[src/rtl/inst_fetcher_pkg.sv]
// Shared definitions for the instruction fetch front end: default widths,
// the JAL opcode, the fetch FSM state encodings and the J-type offset helper.
package inst_fetcher_pkg;

  localparam int InstWidth = 32;
  localparam int AddrWidth = 32;

  localparam logic [6:0] OPCODE_JAL = 7'b1101111;

  typedef enum logic {
    IDLE = 1'b0,
    WAIT = 1'b1
  } fetch_state_e;

  // J-type immediate, byte offset (bit 0 always zero), 21 bits signed.
  function automatic logic [20:0] jal_offset(input logic [31:0] inst);
    return {inst[31], inst[19:12], inst[20], inst[30:21], 1'b0};
  endfunction

endpackage

[src/rtl/inst_queue.sv]
// First-word-fall-through queue of fetched {pc, inst, pred} entries.
// Head entry is visible combinationally; output reads zero while empty.
// Push when full and pop when empty are ignored. Flush empties the queue.
module inst_queue #(
  parameter int DEPTH = 16,
  parameter int WIDTH = 65
) (
  input  logic                         clk,
  input  logic                         rst,
  input  logic                         push,
  input  logic                         pop,
  input  logic                         flush,
  input  logic [WIDTH-1:0]             din,
  output logic [WIDTH-1:0]             dout,
  output logic                         empty,
  output logic                         full,
  output logic [$clog2(DEPTH):0]       count
);

  localparam int PTR_W = $clog2(DEPTH);
  localparam int CNT_W = PTR_W + 1;
  localparam logic [CNT_W-1:0] DEPTH_C = CNT_W'(DEPTH);

  logic [WIDTH-1:0] mem [DEPTH];
  logic [PTR_W-1:0] head;
  logic [PTR_W-1:0] tail;
  logic             do_push;
  logic             do_pop;

  assign empty   = (count == '0);
  assign full    = (count == DEPTH_C);
  assign do_push = push & ~full;
  assign do_pop  = pop & ~empty;
  assign dout    = empty ? '0 : mem[head];

  // Pointer and occupancy bookkeeping; pointers wrap naturally (power-of-two depth).
  always_ff @(posedge clk or negedge rst) begin
    if (!rst) begin
      head  <= '0;
      tail  <= '0;
      count <= '0;
    end else if (flush) begin
      head  <= '0;
      tail  <= '0;
      count <= '0;
    end else begin
      if (do_push) tail <= tail + 1'b1;
      if (do_pop)  head <= head + 1'b1;
      case ({do_push, do_pop})
        2'b10:   count <= count + 1'b1;
        2'b01:   count <= count - 1'b1;
        default: count <= count;
      endcase
    end
  end

  // Entry storage; contents are only observed through the valid-masked head.
  always_ff @(posedge clk) begin
    if (do_push && !flush) mem[tail] <= din;
  end

endmodule

[src/rtl/inst_fetcher.sv]
// Instruction fetch stage: issues one sequential fetch at a time to the
// memory controller, queues responses with their PC for the decoder, and
// restarts from clr_pc on a flush.
// Optional macro IF_PREDECODE_JAL_EN: predecode JAL responses so the next
// fetch goes to the jump target and the entry is marked predicted-taken.
module inst_fetcher
  import inst_fetcher_pkg::*;
#(
  parameter int QUEUE_DEPTH = 16,
  parameter int ADDR_WIDTH  = AddrWidth,
  parameter int INST_WIDTH  = InstWidth
) (
  input  logic                  clk,
  input  logic                  rst,
  input  logic                  rdy,
  input  logic                  clr,
  input  logic [ADDR_WIDTH-1:0] clr_pc,
  output logic                  MC_req,
  output logic [ADDR_WIDTH-1:0] MC_addr,
  input  logic                  MC_enable,
  input  logic [INST_WIDTH-1:0] MC_inst,
  output logic                  DC_valid,
  output logic [INST_WIDTH-1:0] DC_inst,
  output logic [ADDR_WIDTH-1:0] DC_pc,
  output logic                  DC_pred_taken,
  input  logic                  DC_ready
);

  localparam int CNT_W   = $clog2(QUEUE_DEPTH) + 1;
  localparam int ENTRY_W = ADDR_WIDTH + INST_WIDTH + 1;
  localparam logic [CNT_W-1:0] DEPTH_C = CNT_W'(QUEUE_DEPTH);

  fetch_state_e          state, state_n;
  logic [ADDR_WIDTH-1:0] pc, pc_n;
  logic [ADDR_WIDTH-1:0] addr_n;
  logic                  req_n;
  logic [ADDR_WIDTH-1:0] next_pc;
  logic                  pred;

  logic                  q_push, q_pop, q_flush;
  logic                  q_empty, q_full;
  logic [CNT_W-1:0]      q_count;
  logic [ENTRY_W-1:0]    q_dout;

`ifdef IF_PREDECODE_JAL_EN
  logic        is_jal;
  logic [20:0] jal_off;

  assign is_jal  = (MC_inst[6:0] == OPCODE_JAL);
  assign jal_off = jal_offset(MC_inst);
  assign next_pc = is_jal ? pc + {{(ADDR_WIDTH-21){jal_off[20]}}, jal_off}
                          : pc + ADDR_WIDTH'(4);
  assign pred    = is_jal;
`else
  assign next_pc = pc + ADDR_WIDTH'(4);
  assign pred    = 1'b0;
`endif

  // Next-state, request and queue control; flush overrides everything, rdy=0 holds.
  always_comb begin
    state_n = state;
    pc_n    = pc;
    req_n   = MC_req;
    addr_n  = MC_addr;
    q_push  = 1'b0;
    q_pop   = 1'b0;
    q_flush = 1'b0;
    if (rdy) begin
      if (clr) begin
        q_flush = 1'b1;
        pc_n    = clr_pc;
        req_n   = 1'b0;
        state_n = IDLE;
      end else begin
        q_pop = DC_valid & DC_ready;
        case (state)
          IDLE: begin
            if (q_count < DEPTH_C) begin
              req_n   = 1'b1;
              addr_n  = pc;
              state_n = WAIT;
            end
          end
          WAIT: begin
            if (MC_enable && !q_full) begin
              q_push  = 1'b1;
              pc_n    = next_pc;
              req_n   = 1'b0;
              state_n = IDLE;
            end
          end
          default: state_n = IDLE;
        endcase
      end
    end
  end

  // FSM state, fetch PC and the registered memory-controller request.
  always_ff @(posedge clk or negedge rst) begin
    if (!rst) begin
      state   <= IDLE;
      pc      <= '0;
      MC_req  <= 1'b0;
      MC_addr <= '0;
    end else begin
      state   <= state_n;
      pc      <= pc_n;
      MC_req  <= req_n;
      MC_addr <= addr_n;
    end
  end

  inst_queue #(
    .DEPTH (QUEUE_DEPTH),
    .WIDTH (ENTRY_W)
  ) u_queue (
    .clk   (clk),
    .rst   (rst),
    .push  (q_push),
    .pop   (q_pop),
    .flush (q_flush),
    .din   ({pc, MC_inst, pred}),
    .dout  (q_dout),
    .empty (q_empty),
    .full  (q_full),
    .count (q_count)
  );

  assign DC_valid = ~q_empty;
  assign {DC_pc, DC_inst, DC_pred_taken} = q_dout;

endmodule

[config.mk]
export PLATFORM = asap7
export DESIGN_NAME = inst_fetcher
export DESIGN_NICKNAME = d
export VERILOG_FILES = /design/src/rtl/inst_fetcher_pkg.sv /design/src/rtl/inst_queue.sv /design/src/rtl/inst_fetcher.sv
export SDC_FILE = /design/constraint.sdc
export NUM_CORES = 1
export LEC_CHECK = 0
export BUFFER_PORTS_ARGS = -buffer_cell BUFx4_ASAP7_75t_R
export CORE_MARGIN = 2.5
export CORE_UTILIZATION = 45
export CORNER = BC
export CTS_CLUSTER_DIAMETER = 15
export DETAILED_ROUTE_END_ITERATION = 7
export SYNTH_ARGS = -nofsm -noshare
export SYNTH_HDL_FRONTEND = slang
export SYNTH_HIERARCHICAL = 1
export SYNTH_MINIMUM_KEEP_SIZE = 0
export SYNTH_SLANG_ARGS = --single-unit
[constraint.sdc]
# times in ps, capacitances in fF
create_clock -name clk -period 580 [get_ports clk]
set_input_delay 116 -clock clk [delete_from_list [all_inputs] [get_ports clk]]
set_output_delay 116 -clock clk [all_outputs]
set_load 3 [all_outputs]
==> results.json, run 1 <==
{
  "crit_type": "flip-flop to primary output",
  "setup_viol": 0,
  "crit_path_max_fanout": 122,
  "final_layout_size_suffix_gt1_share_pct": 23.0,
  "syn_to_final_growth_pct": 3.86,
  "grt-busiest-layer": "M2",
  "totalWireLength_um": 16600,
  "track_usage_pct": 9.18,
  "ir_drop_v": 0.00375,
  "fin_util_pct": 47.3,
  "die_w_um": 45.6,
  "synth-seq-cells": 1119,
  "hold_end": "pc[29]",
  "core_area_mm2": 0.00163,
  "clk_root_buffer_cell": "BUFx8",
  "cp-end-kind": "primary output",
  "m4_usage_pct": 2.02,
  "outcome": "finished, violations left",
  "dpl_worst_slack_ps": 121,
  "r2r_start": "u_queue/count[3]",
  "layout_setup_ws_ps": 46.2,
  "leakagePower_nw": 529,
  "h-tree-depth": 2,
  "worstMarginPinSlew_ps": 327,
  "swShare_pct": 26.3,
  "cp_data_arrival_time_ps": 418,
  "postCtsSetupBuffers": 0,
  "worstHoldStart": "pc[29]",
  "use_m2_pct": 23.7,
  "cp_data_required_time_ps": 464,
  "final_cell_mix": "1397 x AO21x1, 1040 x DFFHQNx1, 854 x NOR2x1",
  "rrSetupSlack_ps": 136,
  "ant_nets": 0,
  "ys_warn_count": 33,
  "avgViaCountPerCell": 7.99,
  "clkPwrFrac_pct": 31.1,
  "fin_setup_tns_ps": 0,
  "syn_area_um2": 743,
  "avgRoutedWirePerCell_um": 2.79,
  "grt_start_max_net_pins": 123,
  "overflow": 0,
  "pwr-share-comb_pct": 18.6,
  "drtIter0Drc": 969,
  "syn_inst": 5627,
  "cts_tree": "built",
  "final_common_cell": "AO21x1",
  "fp-row-count": 149,
  "hold_class": "flip-flop to flip-flop",
  "holdBufCountCts": 0,
  "syn_avg_cell_area_um2": 0.132,
  "vias": 47700,
  "final-max-slew-violation-count": 11,
  "cts.sinks": 1119,
  "final_nets": 5624,
  "rsz0062_at_grt": "false",
  "clk_path_buf_depth": 3,
  "ys_types": 37,
  "power.density_mw_per_mm2": 9170,
  "worst-r2r-cell-count": 11,
  "clk_latency_ps": 87,
  "seqPwrFrac_pct": 50.3,
  "diodes": 0,
  "yosysSeqAreaShare_pct": 44.8,
  "grt_first_pass_wirelength_um": 24800,
  "die_y_um": 45.6,
  "fill_cells": 8155,
  "die_area_mm2": 0.00208,
  "p_switching_w": 0.00186,
  "io_buffers": 168,
  "finalHoldViolCount": 0,
  "violations": "slew limit",
  "worstReg2RegEnd": "u_queue/mem[0][10]",
  "post_cts_resized": 0,
  "ioPinCount": 169,
  "cts_made_buffers": 58,
  "finalCritPeriodShare_pct": 92.0,
  "drv_cap": 0,
  "min_path_cells": 1,
  "place_congestion": 0.552,
  "finClkSkew_ps": 11.9,
  "use_m3_pct": 17.7,
  "period_minus_slack_ps": 534,
  "clk_pin_slew_ps": 19,
  "drc_errors": 0,
  "slew_headroom_pct": -2.17,
  "fmax_mhz": 1870,
  "intPower_w": 0.00522,
  "firstDrtPassIters": 4,
  "grt_pass1_vias": 42000,
  "initial_core_util_pct": 45.6,
  "cp-start-kind": "flip-flop",
  "dp_hpwl_um": 9920
}
-- kinds of logic (layout without fill, tap and decap cells) --
logic type      count (synthesis)  after routing  share of synthesized area, %
flops                        1119           1119                          44.8
xor+xnor                        5              5                         0.108
other cells                     3             86                        0.0177
buf+inv                       603            491                          6.30
simple gates                 1873           1873                          22.2
compound gates               2022           2022                          26.5
fa+ha+maj                       2              2                        0.0549
-- metrics by stage --
stage	hold slack, ps	cells	power [W]	area (um^2)
2_1_floorplan	39.3	5710	0.00474	747
3_3_place_gp	41.1	5865	0.00498	747
3_5_place_dp	41.7	5865	0.00498	747
4_1_cts	32.3	5971	0.00711	772
5_1_grt	38.0	5971	0.00726	772
6_report	41.8	5971	0.00708	772
-- synthesized netlist by cell type --
master / count / area share [%]
AO32x1: 3 / 0.047
INVx1: 96 / 0.57
AND5x1: 1 / 0.016
AND3x1: 89 / 1.0
INVx2: 1 / 0.0078
NOR2x1: 857 / 10
BUFx6f: 23 / 0.45
DFFHQNx1: 1040 / 41
OR5x1: 4 / 0.063
XOR2x2: 1 / 0.022
AO21x1: 1397 / 16
AOI211x1: 2 / 0.047
BUFx3: 67 / 0.79
DFFASRHQNx1: 79 / 4.0
AO22x1: 142 / 2.5
BUFx2: 400 / 3.9
FAx1: 2 / 0.055
TIELOx1: 1 / 0.0059
OR2x2: 10 / 0.12
OR4x1: 27 / 0.37
XNOR2x2: 4 / 0.086
OA21x2: 310 / 4.3
OAI22x1: 4 / 0.078
OA22x2: 3 / 0.059
TIEHIx1: 2 / 0.012
AOI22x1: 135 / 2.6
AO221x1: 1 / 0.020
AND4x1: 7 / 0.096
OA211x2: 6 / 0.094
NOR3x1: 3 / 0.065
NAND2x1: 305 / 3.6
BUFx12f: 16 / 0.57
OAI21x1: 14 / 0.22
OR3x1: 30 / 0.35
AOI21x1: 5 / 0.078
AND2x2: 536 / 6.3
AND4x2: 4 / 0.063
-- final cells by class --
cell class / count / area (um^2) / share of cell area [%]
Tie cell: 86 / 3.76 / 0.487
Clock buffer: 89 / 23.1 / 3.00
Clock inverter: 17 / 2.00 / 0.259
Tap cell: 373 / 10.9 / 1.41
Timing Repair Buffer: 288 / 30.7 / 3.97
Multi-Input combinational cell: 3902 / 364 / 47.1
Inverter: 97 / 4.29 / 0.555
Sequential cell: 1119 / 333 / 43.2
-- sequential cells by signal, summed over array words and instances (netlist names) --
name / count
MC_addr: 32
u_queue/mem: 1040
MC_req: 1
state: 1
u_queue/count: 5
u_queue/head: 4
pc: 32
u_queue/tail: 4
-- worst max-delay path by stage --
stage | start | cells after the start | slack, ps | endpoint
after floorplan | clr | 12 | 187 | u_queue/count[3]
after global placement | clr | 9 | 124 | u_queue/mem[0][21]
after detailed placement | clr | 9 | 121 | u_queue/mem[0][21]
after CTS | u_queue/count[3] | 8 | 45 | DC_pc[0]
after global routing | u_queue/head[0] | 7 | 36 | DC_inst[16]
final | u_queue/head[0] | 7 | 46 | DC_inst[10]
-- layer usage --
| layer | wire length (um) | share of wire (%) | vias up |
|---|---|---|---|
| M1 | - | - | 18600 |
| M2 | 7540 | 45 | 27000 |
| M3 | 7590 | 46 | 1932 |
| M4 | 1220 | 7.3 | 190 |
| M5 | 290 | 1.7 | 4 |
| M6 | 1 | 0.0060 | 0 |
| M7 | 0 | 0 | - |
-- power groups by stage --
stage | Clock (W) | Sequential (W) | Combinational (W)
global route | 0.00230 | 0.00357 | 0.00138
CTS | 0.00222 | 0.00357 | 0.00132
floorplan | 0 | 0.00364 | 0.00110
detailed placement | 0 | 0.00367 | 0.00131
finish | 0.00220 | 0.00356 | 0.00131
global placement | 0 | 0.00367 | 0.00131
-- worst max-delay path: stages (launching register included) --
cell	delay [ps]
DFFASRHQNx1	67
BUFx6f	27
AND2x2	57
AO21x1	17
AO22x1	21
NOR2x1	9
AO21x1	14
BUFx4	20
Note: power is estimated with default switching activity, not from simulation.
==> inputs of run 2 (changes only) <==
==> constraint.sdc (replaced) <==
# times in ps, capacitances in fF
create_clock -name clk -period 570 [get_ports clk]
set_input_delay 114 -clock clk [delete_from_list [all_inputs] [get_ports clk]]
set_output_delay 114 -clock clk [all_outputs]
set_load 3 [all_outputs]
==> run 2 against run 1 <==
The run now ends clean. Die area unchanged. Cell count hardly changed. Flip-flop and latch count unchanged. Register-to-register slack got worse by 35 ps. Via count rose by 0.66%. Combinational power about the same. Core utilization fell by 0.077 points. Final area is 0.16% lower. Critical path depth unchanged.
==> results.json, run 2 (same netlist as run 1, synthesis figures left out) <==
{
  "hold_class": "input port to async pin",
  "slew_headroom_pct": 17.7,
  "worst-r2r-cell-count": 11,
  "avgViaCountPerCell": 8.05,
  "dp_hpwl_um": 9830,
  "postCtsSetupBuffers": 0,
  "final-max-slew-violation-count": 0,
  "die_area_mm2": 0.00208,
  "avgRoutedWirePerCell_um": 2.81,
  "outcome": "finished, final reports clean",
  "crit_type": "flip-flop to primary output",
  "clk_path_buf_depth": 3,
  "grt_first_pass_wirelength_um": 24900,
  "clk_root_buffer_cell": "BUFx8",
  "final_cell_mix": "1397 x AO21x1, 1040 x DFFHQNx1, 854 x NOR2x1",
  "clk_pin_slew_ps": 18,
  "totalWireLength_um": 16800,
  "clk_latency_ps": 88,
  "diodes": 0,
  "place_congestion": 0.550,
  "core_area_mm2": 0.00163,
  "die_w_um": 45.6,
  "h-tree-depth": 2,
  "setup_viol": 0,
  "finalHoldViolCount": 0,
  "final_common_cell": "AO21x1",
  "finClkSkew_ps": 13.0,
  "design_area_um2": 771,
  "final_nets": 5621,
  "final_layout_size_suffix_gt1_share_pct": 22.9,
  "period_minus_slack_ps": 552,
  "syn_to_final_growth_pct": 3.69,
  "r2r_start": "u_queue/count[3]",
  "reg_top3": "u_queue/mem (1040), MC_addr (32), pc (32)",
  "holdBufCountCts": 0,
  "fin_cells": 5966,
  "largest_reg_flops": 1040,
  "fp-row-count": 149,
  "cts_made_buffers": 59,
  "cp-startpoint": "u_queue/head[0]",
  "firstDrtPassIters": 5,
  "grt_start_max_net_pins": 135,
  "fill_cells": 8199,
  "ioPinCount": 169,
  "io_buffers": 168,
  "die_y_um": 45.6,
  "cp_data_arrival_time_ps": 438,
  "vias": 48000,
  "power.density_mw_per_mm2": 9280,
  "dp_cells": 5861,
  "crit_end": "DC_inst[14]",
  "ant_nets": 0,
  "overflow": 0,
  "cts.sinks": 1119,
  "multi_input_area_um2": 364,
  "worstReg2RegEnd": "u_queue/mem[7][5]",
  "drc_errors": 0,
  "cp_data_required_time_ps": 456,
  "grt_pass1_vias": 42200,
  "drv_cap": 0,
  "ir_drop_v": 0.00481,
  "cp-start-kind": "flip-flop",
  "fin_setup_tns_ps": 0,
  "cp-end-kind": "primary output",
  "seqCellArea_um2": 333,
  "worstMarginPinSlew_ps": 263,
  "crit_path_max_fanout": 55,
  "cts_tree": "built",
  "drtIter0Drc": 1032,
  "post_cts_resized": 0,
  "finalCritPeriodShare_pct": 96.9,
  "initial_core_util_pct": 45.6,
  "regMostFlops": "u_queue/mem",
  "rrSetupSlack_ps": 101,
  "leakagePower_nw": 528,
  "track_usage_pct": 9.25,
  "placed_cell_area_um2": 746,
  "rsz0062_at_grt": "false",
  "fmax_mhz": 1810
}
==> run 2: cell types whose count changed in the layout (fill, tap and decap cells not counted), moves of 2 or more <==
cell / before / now
INVx8: 2 / 0
INVx3: 10 / 12
BUFx5: 3 / 0
INVx5: 0 / 2
BUFx2: 6 / 12
INVx6: 2 / 0
BUFx6f: 46 / 44
BUFx16f: 54 / 56
BUFx8: 9 / 5
BUFx3: 73 / 71
==> run 2: report_power, final <==
| part | internal, W | switching, W |
|---|---|---|
| Sequential | 0.00342 | 0.000209 |
| Clock | 0.00112 | 0.00107 |
| Combinational | 0.000735 | 0.000599 |
| Total | 0.00527 | 0.00188 |
==> run 2: critical path, stage by stage (launching register included) <==
cell and delay, ps:
DFFASRHQNx1 80, INVx3 66, BUFx6f 39, AO21x1 38, AOI22x1 13, AND3x1 21
AO21x1 15, BUFx4 22
==> run 2: cell type report <==
| cell class | count | area share, % |
|---|---|---|
| Clock buffer | 89 | 2.93 |
| Clock inverter | 16 | 0.225 |
| Inverter | 97 | 0.556 |
| Multi-Input combinational cell | 3902 | 47.2 |
| Sequential cell | 1119 | 43.2 |
| Tap cell | 373 | 1.41 |
| Tie cell | 86 | 0.488 |
| Timing Repair Buffer | 284 | 3.92 |
==> run 2: through the flow <==
step / setup WS [ps] / utilization [%] / hold slack, ps / power (W)
finish: 17.9 / 47.2 / 36.7 / 0.00715
CTS: 34.1 / 47.2 / 30.7 / 0.00719
floorplan: 179 / - / 39.3 / 0.00482
global placement: 113 / 45.7 / 41.1 / 0.00506
global route: 15.5 / 47.2 / 35.8 / 0.00734
detailed placement: 102 / 45.7 / 41.5 / 0.00506
==> run 2: worst min path at each step <==
stage / startpoint / endpoint / slack [ps] / depth (start not counted)
floorplan: pc[9] / pc[9] / 39 / 1
global placement: pc[9] / pc[9] / 41 / 1
detailed placement: pc[9] / pc[9] / 42 / 1
CTS: clr_pc[25] / pc[25] / 31 / 3
global route: clr_pc[25] / pc[25] / 36 / 3
finish: rst / state / 37 / 1
==> run 2: routing by layer <==
metal | vias to the layer above | GRT usage (%) | wire length [um]
M1 | 18600 | - | -
M6 | 0 | 0 | 0
M4 | 203 | 1.93 | 1280
M2 | 27100 | 24.2 | 7620
M5 | 2 | 1.30 | 315
M7 | - | 0 | 0
M3 | 2087 | 17.6 | 7570
==> inputs of run 3 (changes only) <==
--- a/config.mk
+++ b/config.mk
@@ -5,7 +5,7 @@
 export SDC_FILE = /design/constraint.sdc
 export NUM_CORES = 1
 export LEC_CHECK = 0
-export BUFFER_PORTS_ARGS = -buffer_cell BUFx4_ASAP7_75t_R
+export BUFFER_PORTS_ARGS = -buffer_cell BUFx2_ASAP7_75t_R
 export CORE_MARGIN = 2.5
 export CORE_UTILIZATION = 45
 export CORNER = BC
==> run 3 against run 2 <==
Global-route usage rose by 0.057 points. Sequential power barely moved. First-iteration DRC count rose by 1.4%. Core utilization fell by 0.15 points. Worst setup slack improved by 17 ps. Largest power group unchanged. Via count barely moved.
==> results.json, run 3 (same netlist as run 1, synthesis figures left out) <==
{
  "clk_root_buffer_cell": "BUFx8",
  "place_congestion": 0.552,
  "drv_cap": 0,
  "worstMarginPinSlew_ps": 285,
  "power.density_mw_per_mm2": 9370,
  "finClkSkew_ps": 12.5,
  "post_cts_resized": 0,
  "firstDrtPassIters": 7,
  "final_common_cell": "AO21x1",
  "clk_path_buf_depth": 3,
  "fin_setup_tns_ps": 0,
  "cp-start-kind": "flip-flop",
  "path_delay_family": "buffers and inverters",
  "clk_pin_slew_ps": 17,
  "crit_chain": "AND2x4 > BUFx3 > AOI22x1 > AND3x1 > AO21x1 > BUFx2",
  "dp_hpwl_um": 10100,
  "totalWireLength_um": 16900,
  "die_area_mm2": 0.00208,
  "final_nets": 5632,
  "final_layout_size_suffix_gt1_share_pct": 23.1,
  "fp-row-count": 149,
  "cts_tree": "built",
  "dp_cells": 5873,
  "regMostFlops": "u_queue/mem",
  "crit_buf_inv": 2,
  "die_y_um": 45.6,
  "cp-end-kind": "primary output",
  "avgRoutedWirePerCell_um": 2.83,
  "final_cell_mix": "1397 x AO21x1, 1040 x DFFHQNx1, 854 x NOR2x1",
  "hold_class": "input port to async pin",
  "avgViaCountPerCell": 8.03,
  "holdBufCountCts": 0,
  "p_total_w": 0.00719,
  "fin_cells": 5981,
  "postCtsSetupBuffers": 0,
  "cp_data_required_time_ps": 456,
  "cts_made_buffers": 58,
  "cts.sinks": 1119,
  "grt_first_pass_wirelength_um": 25000,
  "rsz0062_at_grt": "false",
  "worst-r2r-cell-count": 11,
  "cp_data_arrival_time_ps": 421,
  "syn_to_final_growth_pct": 3.35,
  "slowest_stage": "DFFASRHQNx1",
  "cp_num_cells": 6,
  "grt_pass1_vias": 42200,
  "period_minus_slack_ps": 535,
  "crit_type": "flip-flop to primary output",
  "largest_reg_flops": 1040,
  "ir_drop_v": 0.00524,
  "leakagePower_nw": 525,
  "ant_nets": 0,
  "h-tree-depth": 2,
  "reg_top3": "u_queue/mem (1040), MC_addr (32), pc (32)",
  "fmax_mhz": 1870,
  "drc_errors": 0,
  "overflow": 0,
  "initial_core_util_pct": 45.6,
  "finalCritPeriodShare_pct": 93.9,
  "track_usage_pct": 9.31,
  "grt_start_max_net_pins": 102,
  "io_buffers": 168,
  "vias": 48000,
  "setup_viol": 0,
  "die_w_um": 45.6,
  "slew_headroom_pct": 11.1,
  "final-max-slew-violation-count": 0,
  "core_area_mm2": 0.00163,
  "drtIter0Drc": 1046,
  "finalHoldViolCount": 0,
  "clk_latency_ps": 88,
  "diodes": 0,
  "ioPinCount": 169,
  "crit_path_max_fanout": 75,
  "outcome": "finished, final reports clean",
  "critPathMaxStageDelay_ps": 68
}
## run 3: cell count changes in the layout (fill, tap and decap cells not counted)
cell	before	now
BUFx24	2	4
INVx5	2	3
CKINVDCx6p67	1	0
BUFx4f	9	7
BUFx2	12	177
BUFx6f	44	53
INVx2	2	3
INVx3	12	15
BUFx3	71	74
CKINVDCx5p33	1	0
BUFx12	6	9
BUFx4	168	0
## run 3: routing by layer
layer	vias up	GRT usage [%]	wire length, um
M1	18600	-	-
M2	27000	24.3	7650
M3	2143	17.7	7670
M4	188	2.06	1300
M5	4	1.24	303
M6	0	0	0
M7	-	0	0
## run 3: worst paths after layout
check / start / endpoint / slack (ps)
min in group clk: clr_pc[25] / pc[25] / 39
worst min register to register: pc[29] / pc[29] / 42
worst min-delay path: rst / state / 35
worst max register to register: u_queue/count[2] / u_queue/mem[2][32] / 125
worst max-delay path: u_queue/head[2] / DC_pc[19] / 35
max in group asynchronous: rst / MC_addr[6] / 418
## run 3: power by group
group          switching (W)  internal [W]
clock                0.00107       0.00119
combinational       0.000609      0.000692
sequential          0.000215       0.00341
total                0.00190       0.00529
## run 3: area by class of cell
type | count | area, um^2
fill | 8095 | 863
multi-input combinational | 3902 | 364
sequential | 1119 | 333
timing repair buffer | 296 | 26.9
clock buffer | 89 | 23.7
tap | 373 | 10.9
inverter | 97 | 4.29
tie | 86 | 3.76
clock inverter | 19 | 1.44
## run 3: per-stage QoR
stage / hold slack (ps) / instance area, um^2 / utilization, % / setup slack (ps)
2_1_floorplan: 39.3 / 747 / - / 179
3_3_place_gp: 41.0 / 743 / 45.5 / 122
3_5_place_dp: 41.6 / 743 / 45.5 / 119
4_1_cts: 25.1 / 768 / 47.1 / 36.2
5_1_grt: 27.0 / 768 / 47.1 / 14.2
6_report: 35.0 / 768 / 47.1 / 34.9
## run 3: worst register-to-register path, stage delays in order (launching register included)
cell	delay, ps
DFFASRHQNx1	52
AND4x1	37
AND2x2	25
INVx1	7
AND3x1	24
AND3x1	33
INVx1	26
AOI21x1	47
AND4x2	68
BUFx6f	34
NOR2x1	63
AO21x1	19
